[src/rtl/shunt_fringe_ctrl_if.sv]
`default_nettype none
// ============================================================================
//  Module      : shunt_fringe_ctrl_if
//  Description : Local put/get request bus and single-beat TX/RX link frame
//                streams of one split-design partition. Signal suffixes are
//                seen from the engine side (slave modport).
//  Revision    : 1.0 - initial release
// ============================================================================
interface shunt_fringe_ctrl_if #(
    parameter int DATA_W = 9,
    parameter int ID_W   = 2
);
    localparam int c_frame_w = 2 + ID_W + DATA_W;

    // Local put request (payload towards a remote slot)
    logic                 put_req_i;
    logic [ID_W-1:0]      put_sig_i;
    logic                 put_type_i;
    logic [DATA_W-1:0]    put_data_i;
    logic                 put_busy_o;
    logic                 put_done_o;
    logic                 put_err_o;

    // Local get request (latest payload of a local slot)
    logic                 get_req_i;
    logic [ID_W-1:0]      get_sig_i;
    logic                 get_ack_o;
    logic                 get_ok_o;
    logic [DATA_W-1:0]    get_data_o;

    // Link frames {eos, type, sig, data}
    logic                 tx_valid_o;
    logic                 tx_ready_i;
    logic [c_frame_w-1:0] tx_data_o;
    logic                 rx_valid_i;
    logic [c_frame_w-1:0] rx_data_i;

    // Requester / link-partner side
    modport master (
        output put_req_i, put_sig_i, put_type_i, put_data_i,
        input  put_busy_o, put_done_o, put_err_o,
        output get_req_i, get_sig_i,
        input  get_ack_o, get_ok_o, get_data_o,
        input  tx_valid_o, tx_data_o,
        output tx_ready_i,
        output rx_valid_i, rx_data_i
    );

    // Transaction engine side
    modport slave (
        input  put_req_i, put_sig_i, put_type_i, put_data_i,
        output put_busy_o, put_done_o, put_err_o,
        input  get_req_i, get_sig_i,
        output get_ack_o, get_ok_o, get_data_o,
        output tx_valid_o, tx_data_o,
        input  tx_ready_i,
        input  rx_valid_i, rx_data_i
    );
endinterface
`default_nettype wire

[src/rtl/shunt_fringe_ctrl.sv]
`default_nettype none
// ============================================================================
//  Module      : shunt_fringe_ctrl
//  Description : Transaction engine for one partition of a co-simulated split
//                design. Sends put payloads and end-of-simulation over a TX
//                frame stream, stores RX payloads in a per-slot table served
//                by local gets, and freezes the mission clock while a get
//                finds no fresh data (guarded by a watchdog).
//  Revision    : 1.0 - initial release
// ============================================================================
module shunt_fringe_ctrl #(
    parameter int DATA_W   = 9,
    parameter int N_SIG    = 4,
    parameter int ID_W     = 2,
    parameter int WDOG_MAX = 10000,
    parameter int TIME_W   = 32
) (
    input  logic                clk_i,
    input  logic                rst_ni,
    shunt_fringe_ctrl_if.slave  bus,
    input  logic                eos_i,
    output logic                freeze_o,
    output logic                wdog_err_o,
    output logic                rx_err_o,
    output logic [1:0]          status_o,
    output logic [TIME_W-1:0]   time_o
);

    localparam int c_frame_w = 2 + ID_W + DATA_W;
    localparam int c_idx_w   = (N_SIG > 1) ? $clog2(N_SIG) : 1;
    localparam int c_wdog_w  = $clog2(WDOG_MAX + 1);

    // Slot ids are compared one bit wider so N_SIG = 2**ID_W is representable
    localparam logic [ID_W:0]          c_n_sig      = (ID_W + 1)'(N_SIG);
    localparam logic [c_wdog_w-1:0]    c_wdog_max   = c_wdog_w'(WDOG_MAX);
    localparam logic [c_wdog_w-1:0]    c_wdog_last  = c_wdog_w'(WDOG_MAX - 1);
    localparam logic [c_frame_w-1:0]   c_eos_frame  = {1'b1, {(c_frame_w - 1){1'b0}}};
    localparam logic [TIME_W-1:0]      c_time_max   = {TIME_W{1'b1}};

    localparam logic [1:0] c_st_inactive = 2'd0;
    localparam logic [1:0] c_st_active   = 2'd1;
    localparam logic [1:0] c_st_eos_pend = 2'd2;
    localparam logic [1:0] c_st_done     = 2'd3;

    typedef enum logic [1:0] {
        TX_IDLE = 2'd0,
        TX_PUT  = 2'd1,
        TX_EOS  = 2'd2,
        TX_DONE = 2'd3
    } tx_state_e;

    // ------------------------------------------------------------------
    // Registers
    // ------------------------------------------------------------------
    tx_state_e              r_tx_state;
    logic [c_frame_w-1:0]   r_frame;
    logic                   r_put_done;
    logic                   r_put_err;
    logic                   r_eos_pend;
    logic                   r_active;
    logic [TIME_W-1:0]      r_time;

    logic [DATA_W-1:0]      r_payload [N_SIG];
    logic                   r_valid   [N_SIG];

    logic                   r_get_ack;
    logic                   r_get_ok;
    logic [DATA_W-1:0]      r_get_data;
    logic                   r_freeze;
    logic [c_wdog_w-1:0]    r_wdog_cnt;
    logic                   r_wdog_err;
    logic                   r_rx_err;

    // ------------------------------------------------------------------
    // Combinational decode
    // ------------------------------------------------------------------
    tx_state_e              w_tx_next;
    logic                   w_put_fire;

    logic                   w_rx_eos;
    logic [ID_W-1:0]        w_rx_sig;
    logic [DATA_W-1:0]      w_rx_data;
    logic [c_idx_w-1:0]     w_rx_idx;
    logic                   w_rx_in_range;
    logic                   w_rx_eos_hit;
    logic                   w_rx_wr;

    logic                   w_put_in_range;
    logic                   w_put_accept;
    logic                   w_put_reject;

    logic [c_idx_w-1:0]     w_get_idx;
    logic                   w_get_in_range;
    logic                   w_get_hit;
    logic [DATA_W-1:0]      w_get_rdata;

    assign w_rx_eos      = bus.rx_data_i[c_frame_w-1];
    assign w_rx_sig      = bus.rx_data_i[DATA_W +: ID_W];
    assign w_rx_data     = bus.rx_data_i[DATA_W-1:0];
    assign w_rx_idx      = w_rx_sig[c_idx_w-1:0];
    assign w_rx_in_range = ({1'b0, w_rx_sig} < c_n_sig);
    assign w_rx_eos_hit  = bus.rx_valid_i && w_rx_eos;
    assign w_rx_wr       = bus.rx_valid_i && !w_rx_eos && w_rx_in_range;

    // A put is taken only from IDLE, before any EOS is pending, and not in
    // the cycle a peer EOS tears the link down.
    assign w_put_in_range = ({1'b0, bus.put_sig_i} < c_n_sig);
    assign w_put_accept   = bus.put_req_i && (r_tx_state == TX_IDLE) && !r_eos_pend
                            && w_put_in_range && !w_rx_eos_hit;
    assign w_put_reject   = bus.put_req_i && !w_put_accept;

    assign w_get_idx      = bus.get_sig_i[c_idx_w-1:0];
    assign w_get_in_range = ({1'b0, bus.get_sig_i} < c_n_sig);
    assign w_get_hit      = w_get_in_range && r_valid[w_get_idx];
    assign w_get_rdata    = w_get_in_range ? r_payload[w_get_idx] : '0;

    // ------------------------------------------------------------------
    // TX frame FSM
    // ------------------------------------------------------------------

    // TX state register; reset drops tx_valid_o without waiting for a clock
    always_ff @(posedge clk_i or negedge rst_ni) begin
        if (!rst_ni) begin
            r_tx_state <= TX_IDLE;
        end else begin
            r_tx_state <= w_tx_next;
        end
    end

    // TX next state: put handshake, then EOS frame once pending, peer EOS overrides all
    always_comb begin
        w_tx_next  = r_tx_state;
        w_put_fire = 1'b0;
        case (r_tx_state)
            TX_IDLE: begin
                if (w_put_accept) begin
                    w_tx_next = TX_PUT;
                end else if (r_eos_pend) begin
                    w_tx_next = TX_EOS;
                end
            end
            TX_PUT: begin
                if (bus.tx_ready_i) begin
                    w_put_fire = 1'b1;
                    w_tx_next  = (r_eos_pend || eos_i) ? TX_EOS : TX_IDLE;
                end
            end
            TX_EOS: begin
                if (bus.tx_ready_i) begin
                    w_tx_next = TX_DONE;
                end
            end
            default: begin
                w_tx_next = TX_DONE;
            end
        endcase
        if (w_rx_eos_hit) begin
            w_tx_next  = TX_DONE;
            w_put_fire = 1'b0;
        end
    end

    // Put frame latch, put completion/rejection pulses and EOS bookkeeping
    always_ff @(posedge clk_i or negedge rst_ni) begin
        if (!rst_ni) begin
            r_frame    <= '0;
            r_put_done <= 1'b0;
            r_put_err  <= 1'b0;
            r_eos_pend <= 1'b0;
            r_active   <= 1'b0;
        end else begin
            if (w_put_accept) begin
                r_frame <= {1'b0, bus.put_type_i, bus.put_sig_i, bus.put_data_i};
            end
            r_put_done <= w_put_fire;
            r_put_err  <= w_put_reject;
            if (eos_i) begin
                r_eos_pend <= 1'b1;
            end
            r_active <= 1'b1;
        end
    end

    // Saturating cycle counter
    always_ff @(posedge clk_i or negedge rst_ni) begin
        if (!rst_ni) begin
            r_time <= '0;
        end else if (r_time != c_time_max) begin
            r_time <= r_time + TIME_W'(1);
        end
    end

    // ------------------------------------------------------------------
    // Slot table and get path
    // ------------------------------------------------------------------

    // Slot table: an RX write of a slot wins over the clear caused by a
    // successful get of the same slot in the same cycle
    always_ff @(posedge clk_i or negedge rst_ni) begin
        if (!rst_ni) begin
            for (int i = 0; i < N_SIG; i++) begin
                r_payload[i] <= '0;
                r_valid[i]   <= 1'b0;
            end
        end else begin
            for (int i = 0; i < N_SIG; i++) begin
                if (w_rx_wr && (w_rx_idx == c_idx_w'(i))) begin
                    r_payload[i] <= w_rx_data;
                    r_valid[i]   <= 1'b1;
                end else if (bus.get_req_i && w_get_hit && (w_get_idx == c_idx_w'(i))) begin
                    r_valid[i] <= 1'b0;
                end
            end
        end
    end

    // Get response: one-cycle latency, result held until the next ack;
    // freeze follows the freshness of the latest answer
    always_ff @(posedge clk_i or negedge rst_ni) begin
        if (!rst_ni) begin
            r_get_ack  <= 1'b0;
            r_get_ok   <= 1'b0;
            r_get_data <= '0;
            r_freeze   <= 1'b0;
        end else begin
            r_get_ack <= bus.get_req_i;
            if (bus.get_req_i) begin
                r_get_ok   <= w_get_hit;
                r_get_data <= w_get_rdata;
                r_freeze   <= !w_get_hit;
            end
        end
    end

    // Watchdog over consecutive frozen cycles; the error is sticky
    always_ff @(posedge clk_i or negedge rst_ni) begin
        if (!rst_ni) begin
            r_wdog_cnt <= '0;
            r_wdog_err <= 1'b0;
        end else begin
            if (!r_freeze) begin
                r_wdog_cnt <= '0;
            end else if (r_wdog_cnt != c_wdog_max) begin
                r_wdog_cnt <= r_wdog_cnt + c_wdog_w'(1);
            end
            if (r_freeze && (r_wdog_cnt >= c_wdog_last)) begin
                r_wdog_err <= 1'b1;
            end
        end
    end

    // Out-of-range RX data frames are dropped and flagged
    always_ff @(posedge clk_i or negedge rst_ni) begin
        if (!rst_ni) begin
            r_rx_err <= 1'b0;
        end else begin
            r_rx_err <= bus.rx_valid_i && !w_rx_eos && !w_rx_in_range;
        end
    end

    // Status: DONE dominates a pending EOS, which dominates plain activity
    always_comb begin
        status_o = c_st_inactive;
        if (r_tx_state == TX_DONE) begin
            status_o = c_st_done;
        end else if (r_eos_pend) begin
            status_o = c_st_eos_pend;
        end else if (r_active) begin
            status_o = c_st_active;
        end
    end

    // ------------------------------------------------------------------
    // Outputs
    // ------------------------------------------------------------------
    assign bus.put_busy_o = (r_tx_state == TX_PUT);
    assign bus.put_done_o = r_put_done;
    assign bus.put_err_o  = r_put_err;
    assign bus.get_ack_o  = r_get_ack;
    assign bus.get_ok_o   = r_get_ok;
    assign bus.get_data_o = r_get_data;
    assign bus.tx_valid_o = (r_tx_state == TX_PUT) || (r_tx_state == TX_EOS);
    assign bus.tx_data_o  = (r_tx_state == TX_EOS) ? c_eos_frame : r_frame;

    assign freeze_o   = r_freeze;
    assign wdog_err_o = r_wdog_err;
    assign rx_err_o   = r_rx_err;
    assign time_o     = r_time;

endmodule
`default_nettype wire

[src/flat_wrapper.sv]
// flat-port wrapper written by rule: the top's interface ports become plain ports
module shunt_fringe_ctrl_flat 
#(
    parameter int DATA_W   = 9,
    parameter int N_SIG    = 4,
    parameter int ID_W     = 2,
    parameter int WDOG_MAX = 10000,
    parameter int TIME_W   = 32
)
  (clk_i, rst_ni, eos_i, freeze_o, wdog_err_o, rx_err_o, status_o, time_o, bus_put_req_i, bus_put_sig_i, bus_put_type_i, bus_put_data_i, bus_put_busy_o, bus_put_done_o, bus_put_err_o, bus_get_req_i, bus_get_sig_i, bus_get_ack_o, bus_get_ok_o, bus_get_data_o, bus_tx_valid_o, bus_tx_data_o, bus_tx_ready_i, bus_rx_valid_i, bus_rx_data_i);
  shunt_fringe_ctrl_if #(.DATA_W(DATA_W), .ID_W(ID_W)) bus_i ();
  input  logic clk_i;
  input  logic rst_ni;
  input  logic eos_i;
  output logic freeze_o;
  output logic wdog_err_o;
  output logic rx_err_o;
  output logic [1:0] status_o;
  output logic [TIME_W-1:0] time_o;
  input wire logic [$bits(bus_i.put_req_i)-1:0] bus_put_req_i;
  input wire logic [$bits(bus_i.put_sig_i)-1:0] bus_put_sig_i;
  input wire logic [$bits(bus_i.put_type_i)-1:0] bus_put_type_i;
  input wire logic [$bits(bus_i.put_data_i)-1:0] bus_put_data_i;
  output wire logic [$bits(bus_i.put_busy_o)-1:0] bus_put_busy_o;
  output wire logic [$bits(bus_i.put_done_o)-1:0] bus_put_done_o;
  output wire logic [$bits(bus_i.put_err_o)-1:0] bus_put_err_o;
  input wire logic [$bits(bus_i.get_req_i)-1:0] bus_get_req_i;
  input wire logic [$bits(bus_i.get_sig_i)-1:0] bus_get_sig_i;
  output wire logic [$bits(bus_i.get_ack_o)-1:0] bus_get_ack_o;
  output wire logic [$bits(bus_i.get_ok_o)-1:0] bus_get_ok_o;
  output wire logic [$bits(bus_i.get_data_o)-1:0] bus_get_data_o;
  output wire logic [$bits(bus_i.tx_valid_o)-1:0] bus_tx_valid_o;
  output wire logic [$bits(bus_i.tx_data_o)-1:0] bus_tx_data_o;
  input wire logic [$bits(bus_i.tx_ready_i)-1:0] bus_tx_ready_i;
  input wire logic [$bits(bus_i.rx_valid_i)-1:0] bus_rx_valid_i;
  input wire logic [$bits(bus_i.rx_data_i)-1:0] bus_rx_data_i;
  assign bus_i.put_req_i = bus_put_req_i;
  assign bus_i.put_sig_i = bus_put_sig_i;
  assign bus_i.put_type_i = bus_put_type_i;
  assign bus_i.put_data_i = bus_put_data_i;
  assign bus_put_busy_o = bus_i.put_busy_o;
  assign bus_put_done_o = bus_i.put_done_o;
  assign bus_put_err_o = bus_i.put_err_o;
  assign bus_i.get_req_i = bus_get_req_i;
  assign bus_i.get_sig_i = bus_get_sig_i;
  assign bus_get_ack_o = bus_i.get_ack_o;
  assign bus_get_ok_o = bus_i.get_ok_o;
  assign bus_get_data_o = bus_i.get_data_o;
  assign bus_tx_valid_o = bus_i.tx_valid_o;
  assign bus_tx_data_o = bus_i.tx_data_o;
  assign bus_i.tx_ready_i = bus_tx_ready_i;
  assign bus_i.rx_valid_i = bus_rx_valid_i;
  assign bus_i.rx_data_i = bus_rx_data_i;
  shunt_fringe_ctrl #(.DATA_W(DATA_W), .N_SIG(N_SIG), .ID_W(ID_W), .WDOG_MAX(WDOG_MAX), .TIME_W(TIME_W)) u_core (.clk_i(clk_i), .rst_ni(rst_ni), .bus(bus_i), .eos_i(eos_i), .freeze_o(freeze_o), .wdog_err_o(wdog_err_o), .rx_err_o(rx_err_o), .status_o(status_o), .time_o(time_o));
endmodule
[config.mk]
export PLATFORM = asap7
export DESIGN_NAME = shunt_fringe_ctrl_flat
export DESIGN_NICKNAME = d
export VERILOG_FILES = /design/src/rtl/shunt_fringe_ctrl_if.sv /design/src/rtl/shunt_fringe_ctrl.sv /design/src/flat_wrapper.sv
export SDC_FILE = /design/constraint.sdc
export NUM_CORES = 1
export LEC_CHECK = 0
export ABC_AREA = 0
export BUFFER_PORTS_ARGS = -buffer_cell BUFx2_ASAP7_75t_R
export CORE_MARGIN = 1.5
export CORE_UTILIZATION = 50
export CORNER = TC
export DETAILED_ROUTE_END_ITERATION = 8
export GPL_ROUTABILITY_DRIVEN = 0
export PLACE_DENSITY = 0.69
export SYNTH_ARGS = -nofsm -noshare
export SYNTH_HDL_FRONTEND = slang
export SYNTH_SLANG_ARGS = --single-unit
[constraint.sdc]
# times in ps, capacitances in fF
create_clock -name clk_i -period 390 [get_ports clk_i]
set_input_delay 117 -clock clk_i [delete_from_list [all_inputs] [get_ports clk_i]]
set_output_delay 117 -clock clk_i [all_outputs]
set_load 5 [all_outputs]
Yosys cells after proc, flatten, opt, wreduce, memory -nomap -nowiden
Cells that the tools add are included.
{ "totals": {"reg_bits": 117, "out_inout_bits": 65} }
{ "classes": {"n_addsub": 2, "order_cmp": 2, "n_eq_ne": 15, "mux": 30, "bitwise_logic": 1, "reduce_logical": 31} }
{ "op_table": {"columns": ["cell", "count"], "rows": [
  ["adder 32 x 1 -> 32 bit, second input constant", 1],
  ["inequality test 32 bit, second input constant", 1],
  ["2-to-1 mux 14 bit", 2],
  ["binary-select mux 9 bit (select 2 bit)", 1],
  ["2-to-1 mux 9 bit", 2],
  ["logical AND 1 bit", 16],
  ["2-to-1 mux 2 bit", 8],
  ["adder 14 x 1 -> 14 bit, second input constant", 1],
  [">= comparator 14 bit, second input constant", 1],
  ["2-to-1 mux 1 bit", 14],
  ["inequality test 14 bit, second input constant", 1],
  ["2-to-1 mux 13 bit", 1],
  ["equality test 2 bit, second input constant", 6],
  ["nonzero test 2 bit", 4],
  ["equality test 2 x 1 -> 1 bit, second input constant", 3],
  ["zero test 2 bit", 3],
  ["one-hot mux 2 bit (3 select lines)", 1],
  ["zero test 1 bit", 5],
  ["inequality test 4 x 1 -> 1 bit, second input constant", 1],
  [">= comparator 3 bit, second input constant", 1],
  ["inequality test 3 x 1 -> 1 bit, second input constant", 1],
  ["inequality test 3 x 2 -> 1 bit, second input constant", 1],
  ["inverter 2 -> 3 bit", 1],
  ["AND reduction 3 bit", 1],
  ["other kinds (3)", 4]
]} }

Logic depth before layout (Yosys ltp)
Gate-level depths: netlist (run 1).
{ "depth": {"word_depth": 8, "depth_mapped": 7, "ltp_nobuf": 6} }

Worst setup path after synthesis (run 1)
Ideal clock, no wire load.
{ "synth_timing": {"path_kind": "register -> register", "start": "reg u_core.r_time[16], in the netlist u_core.time_o[16]", "end": "reg u_core.r_time[1], in the netlist u_core.time_o[1]", "setup_time_ps": 27.9, "arrival_time_ps": 315.3, "path_slack_ps": 46.8, "path_stages_with_launch": 8, "path_buffers": 1, "period_less_slack_ps": 343.2, "path_cell_list": "DFFASRHQNx1 -> OR4x1 -> OR5x1 -> OR3x2 -> NOR3x2 -> OR2x2 -> BUFx6f -> XNOR2x1"} }
{ "synth_via": {"elab_chain_len": 1} }
{ "synth_lines": {"columns": ["element", "line_no", "text"], "rows": [
  ["from (decl)", "shunt_fringe_ctrl.sv:61", "logic [TIME_W-1:0] r_time;"],
  ["from (signal assigned)", "shunt_fringe_ctrl.sv:189", "r_time <= r_time + TIME_W'(1);"],
  ["inequality test 32 bit", "shunt_fringe_ctrl.sv:188", "end else if (r_time != c_time_max) begin"]
]} }
No other way between the ends.
A chain may end at the register's enable or synchronous reset.

Final worst setup path (run 1)
{ "layout_timing": {"start": "reg u_core.r_tx_state[0]", "end": "out bus_tx_valid_o"} }
{ "layout_via": {"elab_chain_len": 2} }
{ "layout_lines": {"columns": ["element", "line_no", "text"], "rows": [
  ["from (decl)", "shunt_fringe_ctrl.sv:55", "tx_state_e r_tx_state;"],
  ["from (signal assigned)", "shunt_fringe_ctrl.sv:126", "r_tx_state <= w_tx_next;"],
  ["equality test 2 x 1 -> 1 bit / equality test 2 bit (equally long branches)", "shunt_fringe_ctrl.sv:282", "assign bus.tx_valid_o = (r_tx_state == TX_PUT) || (r_tx_state == TX_EOS);"],
  ["logical OR 1 bit *", "shunt_fringe_ctrl.sv:282", null],
  ["to (decl)", "flat_wrapper.sv:32", "output wire logic [$bits(bus_i.tx_valid_o)-1:0] bus_tx_valid_o;"]
]} }
Mark *: on every way between the ends. The rest lies on a longest branch, timed or not.

==> reports/metrics.yaml, run 1 <==
num_antenna_cells: 0
drt_iter0_markers: 142
reg2reg_setup_slack_ps: 36
status: "finished clean"
grt.busiest_layer: "M2"
root_buffer: "BUFx4"
fin_worst_skew_ps: 5.33
yosysUniqueCellTypes: 30
synth_top_area_share_pct: 53.7
detail-route-antenna-nets: 0
clk_pin_slew_ps: 13
portBuffers: 96
routed_wirelength_um: 1590
preCtsSetupSlack_ps: 37.7
avgSynthCellArea_um2: 0.153
layout-drive-gt1-share_pct: 33.2
htreeDepth: 4
clock.fmax_mhz: 2650
grt_pass1_wl_um: 2570
fp.dieH_um: 15.8
fin_nets: 799
synthTopCellsByArea: "DFFASRHQNx1 (54%), NAND2x1 (6.5%), OA21x2 (6.3%)"
syn_area_um2: 82.5
synth_area_leader_cell: "DFFASRHQNx1"
synth_seq_area_share_pct: 53.7
endpoint_kind: "primary output"
use_m3_pct: 14.8
finalWorstSetupSlack_ps: 12.8
synth_cells: 538
power.leakage_nw: 75.3
synth_ff_type: "DFFASRHQNx1"
io_pins: 99
arrival_ps: 260
num_rows: 47
cts_tree: "built"
cts.sinks: 117
synth-async-reset-ratio_pct: 100
track_usage_pct: 7.94
grtUsagem4_pct: 2.87
drv_slew: 0
use_m2_pct: 18.6
yosys-top-cells-count: "DFFASRHQNx1 (117), INVx1 (69), NAND2x1 (61), OA21x2 (51), NOR2x1 (33)"
tns_ps: 0
worstPathRequired_ps: 273
yosysMostFrequentCell: "DFFASRHQNx1"
core_um2: 162
cts_made_buffers: 17
grt_max_degree: 57
final_core_util_pct: 63.1
grt_remaining_overflow: 0
syn2layout_area_growth_pct: 24.2
die_area_um2: 251
yosysWarnings: 1
power.total_w: 0.000881
rsz0062_at_grt: "no"
final-hold-violation-count: 0
viasPerCell: 6.50
drc: 0
p_per_area_nw_per_um2: 8600
hold_class: "in -> async"
place_hpwl_um: 1130
clk_latency_ps: 82
wl_per_cell_um: 1.83
ctsHoldBuffers: 0
die_x_um: 15.8
tightestPinTransition_ps: 176
finalCritPeriodShare_pct: 96.7
first_global_vias: 5247
synth-seq-cells: 117
cap_violations: 0
fin_hold_ws_ps: 44.7
criticalPathCategory: "reg -> out"
vias: 5665
ir_drop_mv: 3.03
max-slew-margin-rel_pct: 45.0
worstSetupStartpointType: "flop"
crit_fanout: 5
initial_core_util_pct: 50.8
finalCriticalPeriod_ps: 377
drtPass1Iterations: 4
setup-violations-final: 0
cts_buffer_depth: 2
[timing repair]
item,in CTS,in global routing
resized for setup,1,1
endpoints found under the setup margin,14,1
endpoints found under the hold margin,0,0
setup buffers,3,0
[placed cells by master (no fill, tap or decap), types with 3 or more instances in the layout]
cell type / synthesis / layout
OA211x2: 6 / 6
BUFx8: 0 / 3
BUFx2: 19 / 103
NOR2x1: 33 / 33
AND3x1: 20 / 20
OR3x1: 25 / 25
AOI21x1: 5 / 5
OR4x1: 22 / 22
OAI21x1: 13 / 13
BUFx10: 0 / 20
OA21x2: 51 / 51
OA222x2: 8 / 8
DFFASRHQNx1: 117 / 117
AO21x1: 25 / 25
TIEHIx1: 1 / 118
NAND2x1: 61 / 61
INVx1: 69 / 68
BUFx3: 0 / 15
XNOR2x2: 18 / 18
OR5x1: 3 / 3
AND2x2: 16 / 15
OR2x2: 11 / 11
[stage by stage]
step / cells / instance area, µm²
after global placement: 837 / 97.0
final: 872 / 103
after global routing: 872 / 103
after CTS: 872 / 103
after detailed placement: 837 / 97.0
after floorplan: 655 / 87.6
[where the power goes]
group / internal, W / switching, W
Combinational: 0.0000724 / 0.0000776
Clock: 0.000257 / 0.000136
Sequential: 0.000315 / 0.0000239
[path summary, 6_finish.rpt]
check,start,end,cells after the start
setup reg to reg,u_core.time_o[0],u_core.time_o[17],6
setup / recovery,u_core.r_tx_state[0],bus_tx_valid_o,4
hold / removal,rst_ni,u_core.r_eos_pend,1
hold reg to reg,u_core.wdog_err_o,u_core.wdog_err_o,1
max in group asynchronous,rst_ni,u_core.bus.put_err_o,2
min in group clk_i,eos_i,u_core.r_eos_pend,3
[worst max-delay path: stages, from the launching register on]
cell         delay (ps)
DFFASRHQNx1          72
INVx1                31
AND2x2               29
OR2x2                20
BUFx2                26
[kinds of logic (layout without fill, tap and decap cells)]
logic type      Yosys count  count (layout)  share of synthesized area [%]
simple gates            199             199                           22.1
flops                   117             117                           53.7
other cells               2             119                          0.106
xor+xnor                 21              21                           4.10
buf+inv                  89             212                           5.51
compound gates          110             110                           14.4
[routing by layer]
layer,part of all wire [%],wire [µm]
M7,0,0
M2,39,625
M4,8.5,136
M6,0,0
M3,48,766
M5,4.0,64
[final cells by class]
type                       count  area (µm²)
tie                          119        5.21
timing repair buffer         111        8.44
inverter                      69        3.03
multi-input combinational    330        33.6
sequential                   117        44.4
tap                           94        2.74
clock inverter                 1      0.0729
clock buffer                  31        5.09
fill                         907        59.9
[flip-flops by register name, indices dropped and copies added (netlist names)]
signal,flops
u_core.time_o,32
u_core.r_tx_state,2
u_core.bus.get_data_o,9
u_core.r_active,1
u_core.wdog_err_o,1
u_core.r_valid,4
u_core.r_eos_pend,1
u_core.freeze_o,1
u_core.r_frame,12
u_core.bus.get_ack_o,1
u_core.r_payload,36
u_core.bus.put_err_o,1
u_core.r_wdog_cnt,14
u_core.bus.put_done_o,1
u_core.bus.get_ok_o,1
Power figures use the tool's default switching activity.
==> run 2, diff against run 1 <==
--- a/config.mk
+++ b/config.mk
@@ -8,11 +8,11 @@
 export ABC_AREA = 0
 export BUFFER_PORTS_ARGS = -buffer_cell BUFx2_ASAP7_75t_R
 export CORE_MARGIN = 1.5
-export CORE_UTILIZATION = 50
+export CORE_UTILIZATION = 62
 export CORNER = TC
 export DETAILED_ROUTE_END_ITERATION = 8
 export GPL_ROUTABILITY_DRIVEN = 0
-export PLACE_DENSITY = 0.69
+export PLACE_DENSITY = 0.83
 export SYNTH_ARGS = -nofsm -noshare
 export SYNTH_HDL_FRONTEND = slang
 export SYNTH_SLANG_ARGS = --single-unit
==> constraint.sdc (replaced) <==
# times in ps, capacitances in fF
create_clock -name clk_i -period 480 [get_ports clk_i]
set_input_delay 144 -clock clk_i [delete_from_list [all_inputs] [get_ports clk_i]]
set_output_delay 144 -clock clk_i [all_outputs]
set_load 5 [all_outputs]
==> run 2 against run 1 <==
Clock skew is 0.30 ps lower. Die area decreased by 16%. Clock power decreased by 19%. Sequential cell count unchanged. Register-to-register slack improved by 88 ps. Largest power group unchanged. Global-route usage rose by 1.1 points. Routed wire length shrank 3.6%. Critical endpoint unchanged. Core utilization is 14 points higher.
==> reports/metrics.yaml, run 2 (same netlist as run 1, synthesis figures left out) <==
initial_core_util_pct: 63.3  # +12 points
design_area_um2: 101  # -1.5%
drc: 0  # unchanged
tns_ps: 0  # unchanged
die_x_um: 14.5  # -8.3%
drt_iter0_markers: 106  # -25%
die_area_um2: 211  # -16%
power.leakage_nw: 73.1  # -2.9%
cts_made_buffers: 17  # unchanged
ir_drop_mv: 2.71  # -10%
finalCriticalPeriod_ps: 443
m2Wirelength_um: 563  # -9.9%
power.total_w: 0.000715  # -19%
drtPass1Iterations: 2  # -2
mostFrequentLayoutCells: "TIEHIx1 (118), DFFASRHQNx1 (117), BUFx2 (100)"
num_rows: 42  # -11%
tightestPinTransition_ps: 208  # +31.9 ps
clk_latency_ps: 82  # about the same
core_um2: 130  # -20%
root_buffer: "BUFx4"
startpoint: "u_core.r_tx_state[1]"
crit_fanout: 14  # +9
dr_wl_m3_um: 759  # -0.91%
detail-route-antenna-nets: 0  # unchanged
cts_tree: "built"
hold_class: "reg -> reg"
fin_nets: 787  # -1.5%
endpoint_kind: "primary output"
final-hold-violation-count: 0  # unchanged
r2r_start: "u_core.r_wdog_cnt[0]"
worstSetupStartpointType: "flop"
dr_wl_m4_um: 147  # +8.1%
num_antenna_cells: 0  # unchanged
first_global_vias: 5168  # -1.5%
layout-drive-gt1-share_pct: 31.8  # -1.4 points
max-slew-margin-rel_pct: 35.1  # -10 points
grt_pass1_wl_um: 2490  # -3.3%
finalCritPeriodShare_pct: 92.2
fp.dieH_um: 14.5  # -8.3%
status: "finished clean"
largest-register: "u_core.r_payload"
cts.sinks: 117  # unchanged
grt_remaining_overflow: 0  # unchanged
io_pins: 99  # unchanged
p_per_area_nw_per_um2: 7080  # -18%
largest_reg_flops: 36  # unchanged
cts_buffer_depth: 2  # unchanged
grt_max_degree: 59  # +3.5%
htreeDepth: 4  # unchanged
portBuffers: 96  # unchanged
place_hpwl_um: 1110  # -1.7%
drv_slew: 0  # unchanged
cts_resized: 0  # -1
track_usage_pct: 9.03  # +1.1 points
viasPerCell: 6.64  # +2.3%
clock.fmax_mhz: 2260
arrival_ps: 299  # +38 ps
cap_violations: 0  # unchanged
r2r_end: "u_core.r_wdog_cnt[12]"
cts_setup_buffers: 0  # -3
criticalPathCategory: "reg -> out"
reg2reg_setup_slack_ps: 124  # +88 ps
dpl_cell_area_um2: 95.9  # -1.2%
routed_wirelength_um: 1540  # -3.6%
setup-violations-final: 0  # unchanged
wl_per_cell_um: 1.81  # -0.85%
rsz0062_at_grt: "no"
ctsHoldBuffers: 0  # unchanged
clk_pin_slew_ps: 13  # about the same
worstPathRequired_ps: 336  # +63 ps
fin_worst_skew_ps: 5.02  # -0.304 ps
ff2ff_path_depth: 6  # unchanged
syn2layout_area_growth_pct: 22.4
layout_commonest_cell: "TIEHIx1"
vias: 5634  # -0.55%
critPathCapture: "bus_tx_valid_o"
run 2: changes by cell type in the layout (fill, tap and decap cells not counted), sizes merged:
cell / previous run / this run
BUF: 142 / 128
run 2: how the worst min path moves through the flow:
stage                                 start           endpoint  slack, ps  cells after the start
after global routing      u_core.wdog_err_o  u_core.wdog_err_o         57                      1
after global placement    u_core.wdog_err_o  u_core.wdog_err_o         56                      1
after floorplan           u_core.wdog_err_o  u_core.wdog_err_o         54                      1
after CTS                 u_core.wdog_err_o  u_core.wdog_err_o         56                      1
after detailed placement  u_core.wdog_err_o  u_core.wdog_err_o         56                      1
final                     u_core.wdog_err_o  u_core.wdog_err_o         56                      1
run 2: power breakdown:
group / internal, W / total (W) / switching (W)
registers: 0.000256 / 0.000277 / 0.0000204
clock network: 0.000211 / 0.000319 / 0.000108
logic: 0.0000570 / 0.000119 / 0.0000624
total: 0.000524 / 0.000715 / 0.000191
run 2: area by class of cell:
cell class / count / area [µm²]
clock buffers: 29 / 5.07
repair buffers: 99 / 7.33
fillers: 617 / 29.4
tie cells: 119 / 5.21
flip-flops and latches: 117 / 44.4
inverters: 69 / 3.02
clock inverters: 1 / 0.0729
multi-input cells: 330 / 33.5
well taps: 84 / 2.45
run 2: metal layers:
layer  GRT usage [%]  part of all wire (%)  vias to the layer above
M7                 0                     0                        -
M6                 0                     0                        0
M5              3.36                   4.2                        0
M4              2.79                   9.6                       69
M3              17.8                    49                      379
M2              20.6                    37                     3091
M1                 -                     -                     2095
run 2: worst max-delay path, stage by stage, from the launching register on:
cell         delay, ps
DFFASRHQNx1         74
INVx1               29
AND2x2              53
OR2x2               33
BUFx2               27
run 2: per-stage QoR:
step	std cells	hold slack, ps	setup WS, ps	utilization (%)
2_1_floorplan	655	53.7	122	-
3_3_place_gp	818	55.8	107	73.5
3_5_place_dp	818	55.9	103	73.5
4_1_cts	848	55.9	33.9	77.5
5_1_grt	848	56.8	24.3	77.5
6_report	848	55.7	37.4	77.5
